`src/rtl/sprite_draw_engine_pkg.sv`:
```
// Shared game package for the sprite draw engine.
// Holds object index constants, colour constants, screen bounds, coordinate widths and the
// engine FSM state type.
package sprite_draw_engine_pkg;

    localparam int unsigned X_W     = 8;  // screen x coordinate width
    localparam int unsigned Y_W     = 7;  // screen y coordinate width
    localparam int unsigned SEL_W   = 4;  // object select width
    localparam int unsigned COL_W   = 3;  // {R,G,B}
    localparam int unsigned DIM_W   = 3;  // box width/height and walk counter width
    localparam int unsigned NUM_OBJ = 6;

    localparam logic [SEL_W-1:0] OBJ_PLAYER = 4'd0;
    localparam logic [SEL_W-1:0] OBJ_ENEMY1 = 4'd1;
    localparam logic [SEL_W-1:0] OBJ_ENEMY2 = 4'd2;
    localparam logic [SEL_W-1:0] OBJ_ENEMY3 = 4'd3;
    localparam logic [SEL_W-1:0] OBJ_ENEMY4 = 4'd4;
    localparam logic [SEL_W-1:0] OBJ_BULLET = 4'd5;

    localparam logic [COL_W-1:0] COL_BLACK  = 3'b000;
    localparam logic [COL_W-1:0] COL_PLAYER = 3'b010;
    localparam logic [COL_W-1:0] COL_ENEMY  = 3'b100;
    localparam logic [COL_W-1:0] COL_BULLET = 3'b110;

    // Sized one bit wider than the coordinates so pixel sums compare without truncation.
    localparam logic [X_W:0] SCREEN_W = 9'd160;
    localparam logic [Y_W:0] SCREEN_H = 8'd120;

    typedef enum logic [2:0] {
        StIdle,
        StLatch,
        StErase,
        StDraw,
        StDone
    } state_e;

endpackage

```
`src/rtl/sprite_draw_engine_if.sv`:
```
// Sequencer/game-state <-> draw engine bundle.
// master: draw sequencer side (drives select, frame tick, object state; receives pixels/done).
// slave : draw engine side.
// Signals: draw_sel, frame_tick, player_x/y, enemy_x/y/alive, bullet_x/y/alive (to engine);
//          vga_x, vga_y, vga_colour, vga_plot, done, busy (from engine).
interface sprite_draw_engine_if;
    import sprite_draw_engine_pkg::*;

    logic [SEL_W-1:0]   draw_sel;
    logic               frame_tick;
    logic [X_W-1:0]     player_x;
    logic [Y_W-1:0]     player_y;
    logic [4*X_W-1:0]   enemy_x;
    logic [4*Y_W-1:0]   enemy_y;
    logic [3:0]         enemy_alive;
    logic [X_W-1:0]     bullet_x;
    logic [Y_W-1:0]     bullet_y;
    logic               bullet_alive;
    logic [X_W-1:0]     vga_x;
    logic [Y_W-1:0]     vga_y;
    logic [COL_W-1:0]   vga_colour;
    logic               vga_plot;
    logic               done;
    logic               busy;

    modport master (
        output draw_sel, frame_tick, player_x, player_y, enemy_x, enemy_y, enemy_alive,
               bullet_x, bullet_y, bullet_alive,
        input  vga_x, vga_y, vga_colour, vga_plot, done, busy
    );

    modport slave (
        input  draw_sel, frame_tick, player_x, player_y, enemy_x, enemy_y, enemy_alive,
               bullet_x, bullet_y, bullet_alive,
        output vga_x, vga_y, vga_colour, vga_plot, done, busy
    );

endinterface

```
`src/rtl/sprite_draw_engine_box_walker.sv`:
```
// Row-major box walker: cx runs fastest from 0..w-1, then cy advances, up to h-1.
// Ports:
//   clk, reset     clock, asynchronous active-high reset
//   start_i        zero both counters
//   step_i         advance one pixel; wraps to (0,0) after the last pixel
//   w_i, h_i       box size (>= 1)
//   cx_o, cy_o     current offsets inside the box
//   last_o         current offset is the final pixel of the box
module sprite_draw_engine_box_walker
    import sprite_draw_engine_pkg::*;
(
    input  logic             clk,
    input  logic             reset,
    input  logic             start_i,
    input  logic             step_i,
    input  logic [DIM_W-1:0] w_i,
    input  logic [DIM_W-1:0] h_i,
    output logic [DIM_W-1:0] cx_o,
    output logic [DIM_W-1:0] cy_o,
    output logic             last_o
);

    logic [DIM_W-1:0] cx_q, cx_d;
    logic [DIM_W-1:0] cy_q, cy_d;
    logic             last_col;
    logic             last_row;

    assign last_col = (cx_q == w_i - 3'd1);
    assign last_row = (cy_q == h_i - 3'd1);
    assign last_o   = last_col && last_row;
    assign cx_o     = cx_q;
    assign cy_o     = cy_q;

    always_comb begin
        cx_d = cx_q;
        cy_d = cy_q;
        if (start_i) begin
            cx_d = '0;
            cy_d = '0;
        end else if (step_i) begin
            if (last_col) begin
                cx_d = '0;
                // Wrapping after the last row lets DRAW follow ERASE without a restart.
                cy_d = last_row ? '0 : cy_q + 3'd1;
            end else begin
                cx_d = cx_q + 3'd1;
            end
        end
    end

    always_ff @(posedge clk or posedge reset) begin
        if (reset) begin
            cx_q <= '0;
            cy_q <= '0;
        end else begin
            cx_q <= cx_d;
            cy_q <= cy_d;
        end
    end

endmodule

```
`src/rtl/sprite_draw_engine.sv`:
```
// Sprite draw engine: for the object chosen by draw_sel, erases its previously drawn box in
// black, draws it at its current position, one VGA pixel write per cycle, then pulses done.
// A pass that starts at object 0 (player) waits for a frame tick.
// Ports:
//   clk, reset   clock, asynchronous active-high reset
//   bus_io       slave side of sprite_draw_engine_if (select, object state in; pixels,
//                done, busy out)
module sprite_draw_engine
    import sprite_draw_engine_pkg::*;
#(
    parameter int unsigned SPR_W = 4,
    parameter int unsigned SPR_H = 4,
    parameter int unsigned BUL_W = 1,
    parameter int unsigned BUL_H = 2
) (
    input  logic                 clk,
    input  logic                 reset,
    sprite_draw_engine_if.slave  bus_io
);

    localparam logic [DIM_W-1:0] SprWL = DIM_W'(SPR_W);
    localparam logic [DIM_W-1:0] SprHL = DIM_W'(SPR_H);
    localparam logic [DIM_W-1:0] BulWL = DIM_W'(BUL_W);
    localparam logic [DIM_W-1:0] BulHL = DIM_W'(BUL_H);

    state_e             state_q;
    logic [SEL_W-1:0]   sel_q;
    logic [X_W-1:0]     cur_x_q;
    logic [Y_W-1:0]     cur_y_q;
    logic               alive_q;
    logic [DIM_W-1:0]   w_q;
    logic [DIM_W-1:0]   h_q;
    logic [COL_W-1:0]   col_q;
    logic               frame_pend_q;
    logic [NUM_OBJ-1:0] prev_valid_q;
    logic [X_W-1:0]     prev_x_q [NUM_OBJ];
    logic [Y_W-1:0]     prev_y_q [NUM_OBJ];

    // Object mux, indexed by the select captured on IDLE->LATCH.
    logic [X_W-1:0]     obj_x;
    logic [Y_W-1:0]     obj_y;
    logic               obj_alive;
    logic [DIM_W-1:0]   obj_w;
    logic [DIM_W-1:0]   obj_h;
    logic [COL_W-1:0]   obj_col;
    logic [1:0]         en_idx;
    logic [4:0]         ey_base;
    logic               sel_ok;
    logic [2:0]         tbl_idx;
    logic               prev_hit;

    // Enemy n = sel n+1; low two select bits minus one map 1..4 onto 0..3.
    assign en_idx   = sel_q[1:0] - 2'd1;
    assign ey_base  = 5'(en_idx) * 5'd7;
    assign sel_ok   = (sel_q < SEL_W'(NUM_OBJ));
    assign tbl_idx  = sel_q[2:0];
    assign prev_hit = sel_ok && prev_valid_q[tbl_idx];

    always_comb begin
        obj_x     = '0;
        obj_y     = '0;
        obj_alive = 1'b0;
        obj_w     = SprWL;
        obj_h     = SprHL;
        obj_col   = COL_BLACK;
        case (sel_q)
            OBJ_PLAYER: begin
                obj_x     = bus_io.player_x;
                obj_y     = bus_io.player_y;
                obj_alive = 1'b1;
                obj_col   = COL_PLAYER;
            end
            OBJ_ENEMY1, OBJ_ENEMY2, OBJ_ENEMY3, OBJ_ENEMY4: begin
                obj_x     = bus_io.enemy_x[{en_idx, 3'b000} +: X_W];
                obj_y     = bus_io.enemy_y[ey_base +: Y_W];
                obj_alive = bus_io.enemy_alive[en_idx];
                obj_col   = COL_ENEMY;
            end
            OBJ_BULLET: begin
                obj_x     = bus_io.bullet_x;
                obj_y     = bus_io.bullet_y;
                obj_alive = bus_io.bullet_alive;
                obj_w     = BulWL;
                obj_h     = BulHL;
                obj_col   = COL_BULLET;
            end
            default: ;
        endcase
    end

    // Box walker shared by ERASE and DRAW.
    logic [DIM_W-1:0] cx;
    logic [DIM_W-1:0] cy;
    logic             walk_last;
    logic             walking;

    assign walking = (state_q == StErase) || (state_q == StDraw);

    sprite_draw_engine_box_walker u_walker (
        .clk     (clk),
        .reset   (reset),
        .start_i (state_q == StLatch),
        .step_i  (walking),
        .w_i     (w_q),
        .h_i     (h_q),
        .cx_o    (cx),
        .cy_o    (cy),
        .last_o  (walk_last)
    );

    always_ff @(posedge clk or posedge reset) begin
        if (reset) begin
            state_q      <= StIdle;
            sel_q        <= '0;
            cur_x_q      <= '0;
            cur_y_q      <= '0;
            alive_q      <= 1'b0;
            w_q          <= '0;
            h_q          <= '0;
            col_q        <= COL_BLACK;
            frame_pend_q <= 1'b0;
            prev_valid_q <= '0;
            for (int i = 0; i < NUM_OBJ; i++) begin
                prev_x_q[i] <= '0;
                prev_y_q[i] <= '0;
            end
        end else begin
            // A tick in the same cycle as the clear must not be lost.
            if (bus_io.frame_tick) begin
                frame_pend_q <= 1'b1;
            end else if (state_q == StLatch && sel_q == OBJ_PLAYER) begin
                frame_pend_q <= 1'b0;
            end

            case (state_q)
                StIdle: begin
                    if (bus_io.draw_sel != OBJ_PLAYER || frame_pend_q || bus_io.frame_tick) begin
                        sel_q   <= bus_io.draw_sel;
                        state_q <= StLatch;
                    end
                end
                StLatch: begin
                    cur_x_q <= obj_x;
                    cur_y_q <= obj_y;
                    alive_q <= obj_alive;
                    w_q     <= obj_w;
                    h_q     <= obj_h;
                    col_q   <= obj_col;
                    if (prev_hit) begin
                        state_q <= StErase;
                    end else if (obj_alive) begin
                        state_q <= StDraw;
                    end else begin
                        state_q <= StDone;
                    end
                end
                StErase: begin
                    if (walk_last) begin
                        state_q <= alive_q ? StDraw : StDone;
                    end
                end
                StDraw: begin
                    if (walk_last) begin
                        state_q <= StDone;
                    end
                end
                StDone: begin
                    // Invalid selects leave the table untouched.
                    if (sel_ok) begin
                        if (alive_q) begin
                            prev_x_q[tbl_idx]     <= cur_x_q;
                            prev_y_q[tbl_idx]     <= cur_y_q;
                            prev_valid_q[tbl_idx] <= 1'b1;
                        end else begin
                            prev_valid_q[tbl_idx] <= 1'b0;
                        end
                    end
                    state_q <= StIdle;
                end
                default: state_q <= StIdle;
            endcase
        end
    end

    // Pixel outputs: base + offset, sums kept one bit wide so off-screen pixels are caught.
    logic [X_W-1:0] base_x;
    logic [Y_W-1:0] base_y;
    logic [X_W:0]   sx;
    logic [Y_W:0]   sy;
    logic           in_view;

    assign base_x  = (state_q == StErase) ? prev_x_q[tbl_idx] : cur_x_q;
    assign base_y  = (state_q == StErase) ? prev_y_q[tbl_idx] : cur_y_q;
    assign sx      = {1'b0, base_x} + {6'b0, cx};
    assign sy      = {1'b0, base_y} + {5'b0, cy};
    assign in_view = (sx < SCREEN_W) && (sy < SCREEN_H);

    assign bus_io.vga_x      = walking ? sx[X_W-1:0] : '0;
    assign bus_io.vga_y      = walking ? sy[Y_W-1:0] : '0;
    assign bus_io.vga_colour = (state_q == StDraw) ? col_q : COL_BLACK;
    assign bus_io.vga_plot   = walking && in_view;
    assign bus_io.done       = (state_q == StDone);
    assign bus_io.busy       = (state_q == StLatch) || walking;

endmodule

```
`src/flat_wrapper.sv`:
```
// flat-port wrapper written by rule: the top's interface ports become plain ports
module sprite_draw_engine_flat import sprite_draw_engine_pkg::*;
#(
    parameter int unsigned SPR_W = 4,
    parameter int unsigned SPR_H = 4,
    parameter int unsigned BUL_W = 1,
    parameter int unsigned BUL_H = 2
)
  (clk, reset, bus_io_draw_sel, bus_io_frame_tick, bus_io_player_x, bus_io_player_y, bus_io_enemy_x, bus_io_enemy_y, bus_io_enemy_alive, bus_io_bullet_x, bus_io_bullet_y, bus_io_bullet_alive, bus_io_vga_x, bus_io_vga_y, bus_io_vga_colour, bus_io_vga_plot, bus_io_done, bus_io_busy);
  sprite_draw_engine_if bus_io_i ();
  input  logic clk;
  input  logic reset;
  input wire logic [$bits(bus_io_i.draw_sel)-1:0] bus_io_draw_sel;
  input wire logic [$bits(bus_io_i.frame_tick)-1:0] bus_io_frame_tick;
  input wire logic [$bits(bus_io_i.player_x)-1:0] bus_io_player_x;
  input wire logic [$bits(bus_io_i.player_y)-1:0] bus_io_player_y;
  input wire logic [$bits(bus_io_i.enemy_x)-1:0] bus_io_enemy_x;
  input wire logic [$bits(bus_io_i.enemy_y)-1:0] bus_io_enemy_y;
  input wire logic [$bits(bus_io_i.enemy_alive)-1:0] bus_io_enemy_alive;
  input wire logic [$bits(bus_io_i.bullet_x)-1:0] bus_io_bullet_x;
  input wire logic [$bits(bus_io_i.bullet_y)-1:0] bus_io_bullet_y;
  input wire logic [$bits(bus_io_i.bullet_alive)-1:0] bus_io_bullet_alive;
  output wire logic [$bits(bus_io_i.vga_x)-1:0] bus_io_vga_x;
  output wire logic [$bits(bus_io_i.vga_y)-1:0] bus_io_vga_y;
  output wire logic [$bits(bus_io_i.vga_colour)-1:0] bus_io_vga_colour;
  output wire logic [$bits(bus_io_i.vga_plot)-1:0] bus_io_vga_plot;
  output wire logic [$bits(bus_io_i.done)-1:0] bus_io_done;
  output wire logic [$bits(bus_io_i.busy)-1:0] bus_io_busy;
  assign bus_io_i.draw_sel = bus_io_draw_sel;
  assign bus_io_i.frame_tick = bus_io_frame_tick;
  assign bus_io_i.player_x = bus_io_player_x;
  assign bus_io_i.player_y = bus_io_player_y;
  assign bus_io_i.enemy_x = bus_io_enemy_x;
  assign bus_io_i.enemy_y = bus_io_enemy_y;
  assign bus_io_i.enemy_alive = bus_io_enemy_alive;
  assign bus_io_i.bullet_x = bus_io_bullet_x;
  assign bus_io_i.bullet_y = bus_io_bullet_y;
  assign bus_io_i.bullet_alive = bus_io_bullet_alive;
  assign bus_io_vga_x = bus_io_i.vga_x;
  assign bus_io_vga_y = bus_io_i.vga_y;
  assign bus_io_vga_colour = bus_io_i.vga_colour;
  assign bus_io_vga_plot = bus_io_i.vga_plot;
  assign bus_io_done = bus_io_i.done;
  assign bus_io_busy = bus_io_i.busy;
  sprite_draw_engine #(.SPR_W(SPR_W), .SPR_H(SPR_H), .BUL_W(BUL_W), .BUL_H(BUL_H)) u_core (.clk(clk), .reset(reset), .bus_io(bus_io_i));
endmodule
```
`config.mk`:
```
export PLATFORM = ihp-sg13g2
export DESIGN_NAME = sprite_draw_engine_flat
export DESIGN_NICKNAME = d
export VERILOG_FILES = /design/src/rtl/sprite_draw_engine_pkg.sv /design/src/rtl/sprite_draw_engine_if.sv /design/src/rtl/sprite_draw_engine_box_walker.sv /design/src/rtl/sprite_draw_engine.sv /design/src/flat_wrapper.sv
export SDC_FILE = /design/constraint.sdc
export NUM_CORES = 1
export LEC_CHECK = 0
export BUFFER_PORTS_ARGS = -buffer_cell sg13g2_buf_4
export CORE_MARGIN = 24
export CORE_UTILIZATION = 55
export DETAILED_ROUTE_END_ITERATION = 16
export GPL_ROUTABILITY_DRIVEN = 0
export MAX_ROUTING_LAYER = Metal4
export PLACE_DENSITY = 0.8
export REMOVE_ABC_BUFFERS = 1
export SLEW_MARGIN = 5
export SYNTH_ARGS = -nofsm -noshare
export SYNTH_HDL_FRONTEND = slang
export SYNTH_SLANG_ARGS = --single-unit
```
`constraint.sdc`:
```
create_clock -name clk -period 3.6 [get_ports clk]
set_clock_uncertainty 0.15 [all_clocks]
set_input_delay 0.18 -clock clk [delete_from_list [all_inputs] [get_ports clk]]
set_output_delay 0.18 -clock clk [all_outputs]
set_load 0.02 [all_outputs]
```
==> reports/results.ini, run 1 <==
[run_status]
status=complete, but fails checks
violations=fanout limit

[min_path]
whs_path_depth=2
min_from=u_core.prev_y_q[35]
whs_endpoint=u_core.prev_y_q[35]
hp-class=register to register

[clock_tree]
clock-sinks=130
cts_tree=done
clk_pin_slew_ps=20
root_buffer=buf_8
h-tree-depth=5
clkLatencyLatePin_ps=370
clk_path_buf_depth=3
numCtsBuffers=49
postCtsSetupBuffers=0

[timing]
worstMarginPinSlew_ps=746.5
drv_fanout=1
fmax_mhz=342.2
final.setup.tns_ps=0
slew_viol_final=0
max_slew_margin_pct=70.23
rsz0062_at_grt=no
timing.final.setup_violations=0
hold_slack_ps=136.9
hold_viol_final=0
layout_min_cycle_time_ps=2922
post-route-period-util_pct=81.17

[routing]
metal2_length_mm=16.83
viasPerCell=7.099
route.metal3.wl_mm=14.46
drtIter0Drc=523
wl_metal4_mm=2.051
dr.pass1.iters=5
vias=6389
ant_nets=0
wl_per_cell_um=37.05
drcViolationCount=0
drt-total-wl_mm=33.34

[setup_path]
reg2reg_from=u_core.sel_q[2]
ff2ff_path_depth=8
start_kind=register
required_ps=3270
critical_path_class=register to output port
reg2reg_to=u_core.cur_y_q[1]
rrSetupSlack_ps=940
cp.arrival_ps=2590
crit_fanout=8
cp-startpoint=u_core.sel_q[0]
critPathCaptureType=output port

[grt]
grt_max_degree=17
antenna_found_initial=0
grt_pass1_wl_mm=50.70
grt_usage_pct=14.83
overflow=0
grt_pass1_vias=6700

[synth]
synthCells=685
synth.distinct_cells=37
yosysWarnings=1
synth_area_per_cell_sq_um=19.69
ys.flop_type=dfrbpq_1
synth_seq_cells=130
yosysSeqAreaShare_pct=47.22
syn_area_sq_um=13490

[cells_and_area]
final_cell_count_no_fill=900
n_fill_cell=936
syn_to_final_growth_pct=27.43
drive_gt1_share_pct=20.11
nets=1002
diodes=0

[power]
power_frac_seq_pct=42.5
switching_share_pct=27.22
comb_power_share_pct=31.6
vdd_drop_max_mv=9.490
p_leak_nw=566.3
internal_power_mw=5.243
switching_power_mw=1.961
p_clk_share_pct=25.9
power_density_nw_per_um2=419.2

[floorplan]
die_x_um=204.6
boundaryPins=123
num_rows=40
die-area_sq_um=41860
start_util_pct=57.00
taps=0
core_area_sq_um=23660
die_h_um=204.6

[job]
max_cap_viol_count=0

[placed_design]
io_buffer_count=121
dp.cells=812
detailed_place_hpwl_mm=23.43

[placed cells by master (no fill, tap or decap), types with 3 or more instances in the layout]
| cell | count |
|---|---|
| buf_16 | 16 |
| a21oi_1 | 37 |
| mux4_1 | 28 |
| nor2_1 | 46 |
| buf_8 | 33 |
| nand2b_1 | 11 |
| nand3_1 | 9 |
| a22oi_1 | 16 |
| buf_4 | 121 |
| dlygate4sd3_1 | 37 |
| inv_1 | 20 |
| dfrbpq_1 | 130 |
| nor3_1 | 15 |
| or3_1 | 4 |
| xor2_1 | 8 |
| o21ai_1 | 46 |
| a21o_1 | 7 |
| a221oi_1 | 23 |
| xnor2_1 | 12 |
| and2_1 | 22 |
| nand3b_1 | 3 |
| nand2_1 | 37 |
| or2_1 | 5 |
| buf_1 | 76 |
| mux2_1 | 113 |
| nor2b_1 | 3 |
| nand4_1 | 7 |
[flip-flops by register name, indices dropped and copies added (netlist names), 3 cells and up]
register and flops:
u_core.sel_q 4, u_core.prev_valid_q 6, u_core.u_walker.cy_o 3, u_core.u_walker.cx_o 3
u_core.state_q 3, u_core.prev_y_q 42, u_core.cur_y_q 7, u_core.prev_x_q 48
u_core.cur_x_q 8
[per-stage QoR]
step	power (mW)	utilization (%)	area (sq um)	setup slack (ps)
after floorplan	4.515	-	12760	397.5
after global placement	5.027	63.68	15070	1158
after detailed placement	5.097	63.68	15070	1097
after CTS	7.137	72.64	17190	702.3
after global routing	7.488	72.64	17190	486.1
final	7.204	72.64	17190	677.7
[synth_stat cells (16+ instances only)]
| cell | number | share of area (%) |
|---|---|---|
| nand2_1 | 37 | 2.0 |
| a221oi_1 | 23 | 2.5 |
| dfrbpq_1 | 130 | 47 |
| o21ai_1 | 46 | 3.1 |
| and2_1 | 22 | 1.5 |
| buf_1 | 42 | 2.3 |
| inv_1 | 18 | 0.73 |
| nor2_1 | 46 | 2.5 |
| a22oi_1 | 16 | 1.3 |
| mux2_1 | 113 | 15 |
| a21oi_1 | 37 | 2.5 |
| mux4_1 | 28 | 7.9 |
[critical path: stages (launching register included)]
cell,delay [ps]
dfrbpq_1,280
buf_1,250
buf_1,310
nand2b_1,150
a21oi_1,60
a221oi_1,170
a221oi_1,160
or3_1,200
a21o_1,150
or3_1,170
a221oi_1,150
buf_4,160
[worst max-delay path by stage]
stage	depth (start not counted)	slack, ps	to
2_1_floorplan	3	400	u_core.prev_x_q[41]
3_3_place_gp	10	1160	bus_io_vga_plot
5_1_grt	11	490	bus_io_vga_plot
4_1_cts	11	700	bus_io_vga_plot
3_5_place_dp	10	1100	bus_io_vga_plot
6_report	11	680	bus_io_vga_plot
[power by group through the flow]
stage | sequential, mW | combinational, mW | clock (mW)
3_3_place_gp | 3.04 | 1.99 | 0
5_1_grt | 3.11 | 2.44 | 1.94
2_1_floorplan | 3.08 | 1.44 | 0
6_report | 3.06 | 2.28 | 1.87
4_1_cts | 3.05 | 2.22 | 1.86
3_5_place_dp | 3.05 | 2.04 | 0
[cell type report]
cell class	count	area (sq um)	share of cell area, %
inverters	20	116.1	0.6757
tie cells	1	7.258	0.04223
flip-flops and latches	130	6369	37.06
multi-input cells	464	6267	36.47
clock inverters	2	10.89	0.06334
repair buffers	234	2912	16.94
clock buffers	49	1504	8.752
[metal layers]
metal / track usage, % / part of all wire (%) / up-vias
Metal2: 26.73 / 50 / 3055
Metal4: 0.6821 / 6.2 / 0
Metal3: 16.58 / 43 / 310
Metal1: - / - / 3024
Metal5: - / 0 / -
[kinds of logic after synthesis]
family	count (synthesis)	synth area share, %
simple gates	174	11.19
xor+xnor	20	2.153
flops	130	47.22
buf+inv	90	6.256
mux	141	23.11
other cells	1	0.05382
compound gates	129	10.01
[what timing repair did]
| item | CTS | global route |
|---|---|---|
| endpoints found under the hold margin | 23 | 0 |
| hold buffers | 37 | 0 |
| gates resized for setup | 0 | 0 |
Power figures use the tool's default switching activity.
==> inputs of run 2 (changes only) <==
Settings changed: CORE_UTILIZATION 55 to 52, PLACE_DENSITY 0.8 to 0.79.
Clock period 3.6 ns to 2.6 ns, I/O delays scaled along.
==> reports/results.ini, run 2 (synthesized netlist as in run 1, its figures left out) <==
[timing]
drv_fanout=1  ; unchanged
max_slew_margin_pct=74.34  ; +4.1 points
hold_slack_ps=137.4  ; +0.5180 ps
worstMarginPinSlew_ps=643.3  ; -103.2 ps
hold_viol_final=0  ; unchanged
layout_min_cycle_time_ps=2562
post-route-period-util_pct=98.53
fmax_mhz=390.3
rsz0062_at_grt=yes
timing.final.setup_violations=0  ; unchanged
slew_viol_final=0  ; unchanged

[grt]
grt_max_degree=17  ; unchanged
overflow=0  ; unchanged
grt_pass1_wl_mm=48.89  ; -3.6%
grt_usage_pct=13.38  ; -1.4 points
antenna_found_initial=0  ; unchanged
grt_pass1_vias=6566  ; -2.0%

[power]
power_density_nw_per_um2=576.7  ; +38%
switching_power_mw=2.702  ; +38%
internal_power_mw=7.287  ; +39%
switching_share_pct=27.05  ; -0.18 points
p_leak_nw=631.5  ; +12%
vdd_drop_max_mv=26.92  ; +180%
p_clk_share_pct=25.8  ; about the same
comb_power_share_pct=32.0  ; +0.4 points
power_frac_seq_pct=42.3  ; -0.2 points
power_mw=9.990  ; +39%

[routing]
drt-total-wl_mm=32.52  ; -2.5%
drtIter0Drc=507  ; -3.1%
vias=6354  ; -0.55%
ant_nets=0  ; unchanged
wl_per_cell_um=35.50  ; -4.2%
viasPerCell=6.937  ; -2.3%
dr.pass1.iters=5  ; unchanged
drcViolationCount=0  ; unchanged

[cells_and_area]
drive_gt1_share_pct=20.96  ; +0.85 points
largest-register=u_core.prev_x_q
largest_register_ffs=48  ; unchanged
diodes=0  ; unchanged
final_cell_mix=dfrbpq_1, buf_4, mux2_1
top_regs=u_core.prev_x_q x48, u_core.prev_y_q x42, u_core.cur_x_q x8
mostFrequentLayoutCell=dfrbpq_1
nets=1018  ; +1.6%
syn_to_final_growth_pct=28.44

[floorplan]
die-area_sq_um=43700  ; +4.4%
die_h_um=209.0  ; +2.2%
num_rows=41  ; +2.5%
core_area_sq_um=24920  ; +5.3%
start_util_pct=54.12  ; -2.9 points
boundaryPins=123  ; unchanged
die_x_um=209.0  ; +2.2%
taps=0  ; unchanged

[setup_path]
start_kind=register
ff2ff_path_depth=7  ; -1
crit_fanout=8  ; unchanged
cp.arrival_ps=2280  ; -310 ps
critPathCaptureType=output port
required_ps=2320  ; -950 ps
critical_path_class=register to output port

[placed_design]
io_buffer_count=121  ; unchanged
detailed_place_hpwl_mm=23.74  ; +1.3%

[min_path]
hp-class=register to register
whs_path_depth=2  ; unchanged

[run_status]
violations=fanout limit
status=complete, but fails checks

[clock_tree]
cts_tree=done
clkLatencyLatePin_ps=380  ; about the same
clk_path_buf_depth=3  ; unchanged
root_buffer=buf_8
h-tree-depth=5  ; unchanged
clock-sinks=130  ; unchanged
numCtsBuffers=49  ; unchanged
clk_pin_slew_ps=30  ; about the same

[job]
max_cap_viol_count=0  ; unchanged

==> run 2: changes by cell type in the layout (fill, tap and decap cells not counted) <==
cell | previous run | this run
buf_1 | 76 | 81
buf_2 | 0 | 11
==> run 2: layout make-up <==
| class | count | area [sq um] |
|---|---|---|
| fill | 1066 | 7599 |
| multi-input combinational | 464 | 6267 |
| clock inverter | 2 | 10.89 |
| timing repair buffer | 250 | 3048 |
| sequential | 130 | 6369 |
| tie | 1 | 7.258 |
| inverter | 20 | 116.1 |
| clock buffer | 49 | 1504 |
==> run 2: final timing paths <==
check | start | end | slack, ps
worst max-delay path | u_core.sel_q[0] | bus_io_vga_y[5] | 40
worst min register to register | u_core.prev_valid_q[0] | u_core.prev_valid_q[0] | 140
worst min-delay path | u_core.prev_valid_q[0] | u_core.prev_valid_q[0] | 140
worst max register to register | u_core.sel_q[0] | u_core.cur_y_q[6] | 410
max in group asynchronous | reset | u_core.prev_y_q[35] | 1140
min in group asynchronous | reset | u_core.cur_x_q[0] | 370
==> run 2: what timing repair did <==
action | in CTS | in global routing
hold buffers | 37 | 0
gates resized for setup | 0 | 5
endpoints found under the setup margin | 0 | 7
hold endpoints to repair | 23 | 0
setup buffers | 0 | 3
==> run 2: worst max-delay path: stages (launching register included) <==
cell and delay [ps]:
dfrbpq_1 230, buf_2 200, mux4_1 210, a22oi_1 130
o21ai_1 230, a21oi_1 140, o21ai_1 140, buf_2 130
nand4_1 150, xor2_1 140, nor2_1 90, buf_4 130
==> run 2: metrics by stage <==
step	std cells	setup TNS [ps]	util (%)	instance area, sq um	setup WS (ps)
floorplan	615	-27820	-	12760	-602.5
global placement	825	0	60.87	15170	495.2
detailed placement	825	0	60.87	15170	414.1
CTS	913	0	69.38	17290	14.33
global route	916	-154.5	69.51	17320	-82.18
finish	916	0	69.51	17320	38.19
==> run 2: power groups by stage <==
stage               combinational, mW  sequential, mW  clock (mW)
detailed placement               2.86            4.23           0
finish                           3.19            4.22        2.57
global route                     3.40            4.29        2.68
CTS                              3.10            4.22        2.58
global placement                 2.78            4.20           0
floorplan                        1.99            4.26           0
==> run 2: per-layer routing <==
layer | global-route usage, % | wire length, um | up-vias | share of wire [%]
Metal5 | - | 0 | - | 0
Metal4 | 0.1082 | 1737 | 0 | 5.3
Metal3 | 14.71 | 13790 | 291 | 42
Metal2 | 24.97 | 16990 | 3015 | 52
Metal1 | - | - | 3048 | -
==> inputs of run 3 (changes only) <==
Clock period 2.6 ns to 2.1 ns, I/O delays scaled along.
==> reports/results.ini, run 3 (synthesized netlist as in run 1, its figures left out) <==
[cells_and_area]
largest_register_ffs=48  ; unchanged
drive_gt1_share_pct=25.23  ; +4.3 points
diodes=0  ; unchanged
final_cell_mix=dfrbpq_1, buf_4, mux2_1
top_regs=u_core.prev_x_q x48, u_core.prev_y_q x42, u_core.cur_x_q x8
mostFrequentLayoutCell=dfrbpq_1
syn_to_final_growth_pct=36.92
nets=1093  ; +7.4%
multi_input_area_sq_um=6372  ; +1.7%
utilization_pct=74.10  ; +4.6 points
n_fill_cell=930  ; -13%
regArea_sq_um=6379  ; +0.17%
largest-register=u_core.prev_x_q

[setup_path]
start_kind=register
ff2ff_path_depth=10  ; +3
critical_path_class=register to output port
required_ps=1850  ; -470 ps
reg2reg_to=u_core.cur_x_q[6]
rrSetupSlack_ps=90  ; -320 ps
critPathCaptureType=output port
reg2reg_from=u_core.sel_q[2]
crit_fanout=5  ; -3
cp.arrival_ps=2140  ; -140 ps

[routing]
viasPerCell=6.994  ; +0.83%
metal2_length_mm=18.63  ; +9.7%
drtIter0Drc=526  ; +3.7%
wl_per_cell_um=36.60  ; +3.1%
vias=6931  ; +9.1%
ant_nets=0  ; unchanged
wl_metal4_mm=2.733  ; +57%
drcViolationCount=0  ; unchanged
route.metal3.wl_mm=14.91  ; +8.1%
drt-total-wl_mm=36.27  ; +12%
dr.pass1.iters=4  ; -1

[timing]
timing.final.setup_violations=13  ; +13
hold_viol_final=0  ; unchanged
fmax_mhz=417.0
layout_min_cycle_time_ps=2398
fin_ws_ps=-298.0  ; -336.2 ps
post-route-period-util_pct=114.2
rsz0062_at_grt=yes
worstMarginPinSlew_ps=667.3  ; +24.01 ps
max_slew_margin_pct=73.39  ; -0.96 points
drv_fanout=1  ; unchanged
slew_viol_final=0  ; unchanged

[clock_tree]
clk_pin_slew_ps=20  ; about the same
cts_tree=done
numCtsBuffers=49  ; unchanged
clk_path_buf_depth=3  ; unchanged
clock-sinks=130  ; unchanged
clkLatencyLatePin_ps=370  ; about the same
root_buffer=buf_8
h-tree-depth=5  ; unchanged

[power]
power_density_nw_per_um2=701.6  ; +22%
p_leak_nw=596.7  ; -5.5%
vdd_drop_max_mv=9.763  ; -64%

[grt]
overflow=0  ; unchanged
grt_usage_pct=14.53  ; +1.1 points
grt_pass1_vias=6975  ; +6.2%
antenna_found_initial=0  ; unchanged
grt_pass1_wl_mm=53.06  ; +8.5%
grt_max_degree=17  ; unchanged

[job]
max_cap_viol_count=0  ; unchanged

[floorplan]
die_x_um=209.0  ; unchanged
core_area_sq_um=24920  ; unchanged
taps=0  ; unchanged
die_h_um=209.0  ; unchanged
num_rows=41  ; unchanged
start_util_pct=54.12  ; unchanged
boundaryPins=123  ; unchanged
die-area_sq_um=43700  ; unchanged

[run_status]
violations=fanout limit, setup timing
status=complete, but fails checks

[placed_design]
dp_slack_ps=56.69  ; -357.4 ps
io_buffer_count=121  ; unchanged
detailed_place_hpwl_mm=24.97  ; +5.2%

[min_path]
whs_path_depth=4  ; +2
min_from=bus_io_enemy_x[26]
whs_endpoint=u_core.cur_x_q[2]
hp-class=input port to register

## run 3: where the power goes
group / internal [mW] / switching (mW)
sequential: 4.71 / 0.569
combinational: 2.35 / 2.12
clock: 2.26 / 0.941
total: 9.33 / 3.63
## run 3: worst max path at each step
stage                      start             endpoint  slack, ps  cells after the start
6_report         u_core.sel_q[2]      bus_io_vga_plot       -300                      9
5_1_grt          u_core.sel_q[2]      bus_io_vga_x[6]       -380                     12
4_1_cts          u_core.sel_q[2]      bus_io_vga_plot       -190                      9
3_5_place_dp     u_core.sel_q[2]      bus_io_vga_plot         60                     10
3_3_place_gp   u_core.state_q[0]  u_core.prev_y_q[12]        150                      8
2_1_floorplan    u_core.sel_q[0]  u_core.prev_x_q[41]      -1100                      3
## run 3: final cells by class
type,instances,share of cell area (%)
Clock inverter,2,0.05896
Timing Repair Buffer,325,22.07
Sequential cell,130,34.55
Inverter,20,0.6289
Tie cell,1,0.03930
Multi-Input combinational cell,464,34.51
Clock buffer,49,8.146
## run 3: routing by layer
metal	track usage (%)	up-vias	part of all wire [%]
Metal1	-	3214	-
Metal4	0.8947	0	7.5
Metal3	15.52	411	41
Metal2	26.90	3306	51
Metal5	-	-	0
## run 3: critical path, stage by stage, from the launching register on
cell and delay (ps):
dfrbpq_2 220, mux2_1 180, mux2_1 120, a221oi_1 230
a221oi_1 200, or3_1 230, a21o_1 150, or3_1 140
a221oi_1 150, buf_4 160
## run 3: per-stage QoR
| stage | setup TNS (ps) | power (mW) | hold WS [ps] | cells | cell area, sq um |
|---|---|---|---|---|---|
| floorplan | -138970 | 7.741 | 50.57 | 615 | 12760 |
| global placement | 0 | 8.773 | 121.5 | 838 | 15310 |
| detailed placement | 0 | 8.918 | 129.9 | 838 | 15310 |
| CTS | -1254 | 12.62 | 1.463 | 984 | 18280 |
| global route | -3721 | 13.42 | 7.613 | 991 | 18470 |
| finish | -2285 | 12.95 | 13.22 | 991 | 18470 |
## run 3: what timing repair did
| action | CTS | global route |
|---|---|---|
| hold endpoints to repair | 23 | 0 |
| setup buffers | 41 | 11 |
| hold buffers | 57 | 0 |
| gates resized for setup | 41 | 29 |
| pin swaps | 28 | 23 |
| endpoints found under the setup margin | 14 | 18 |
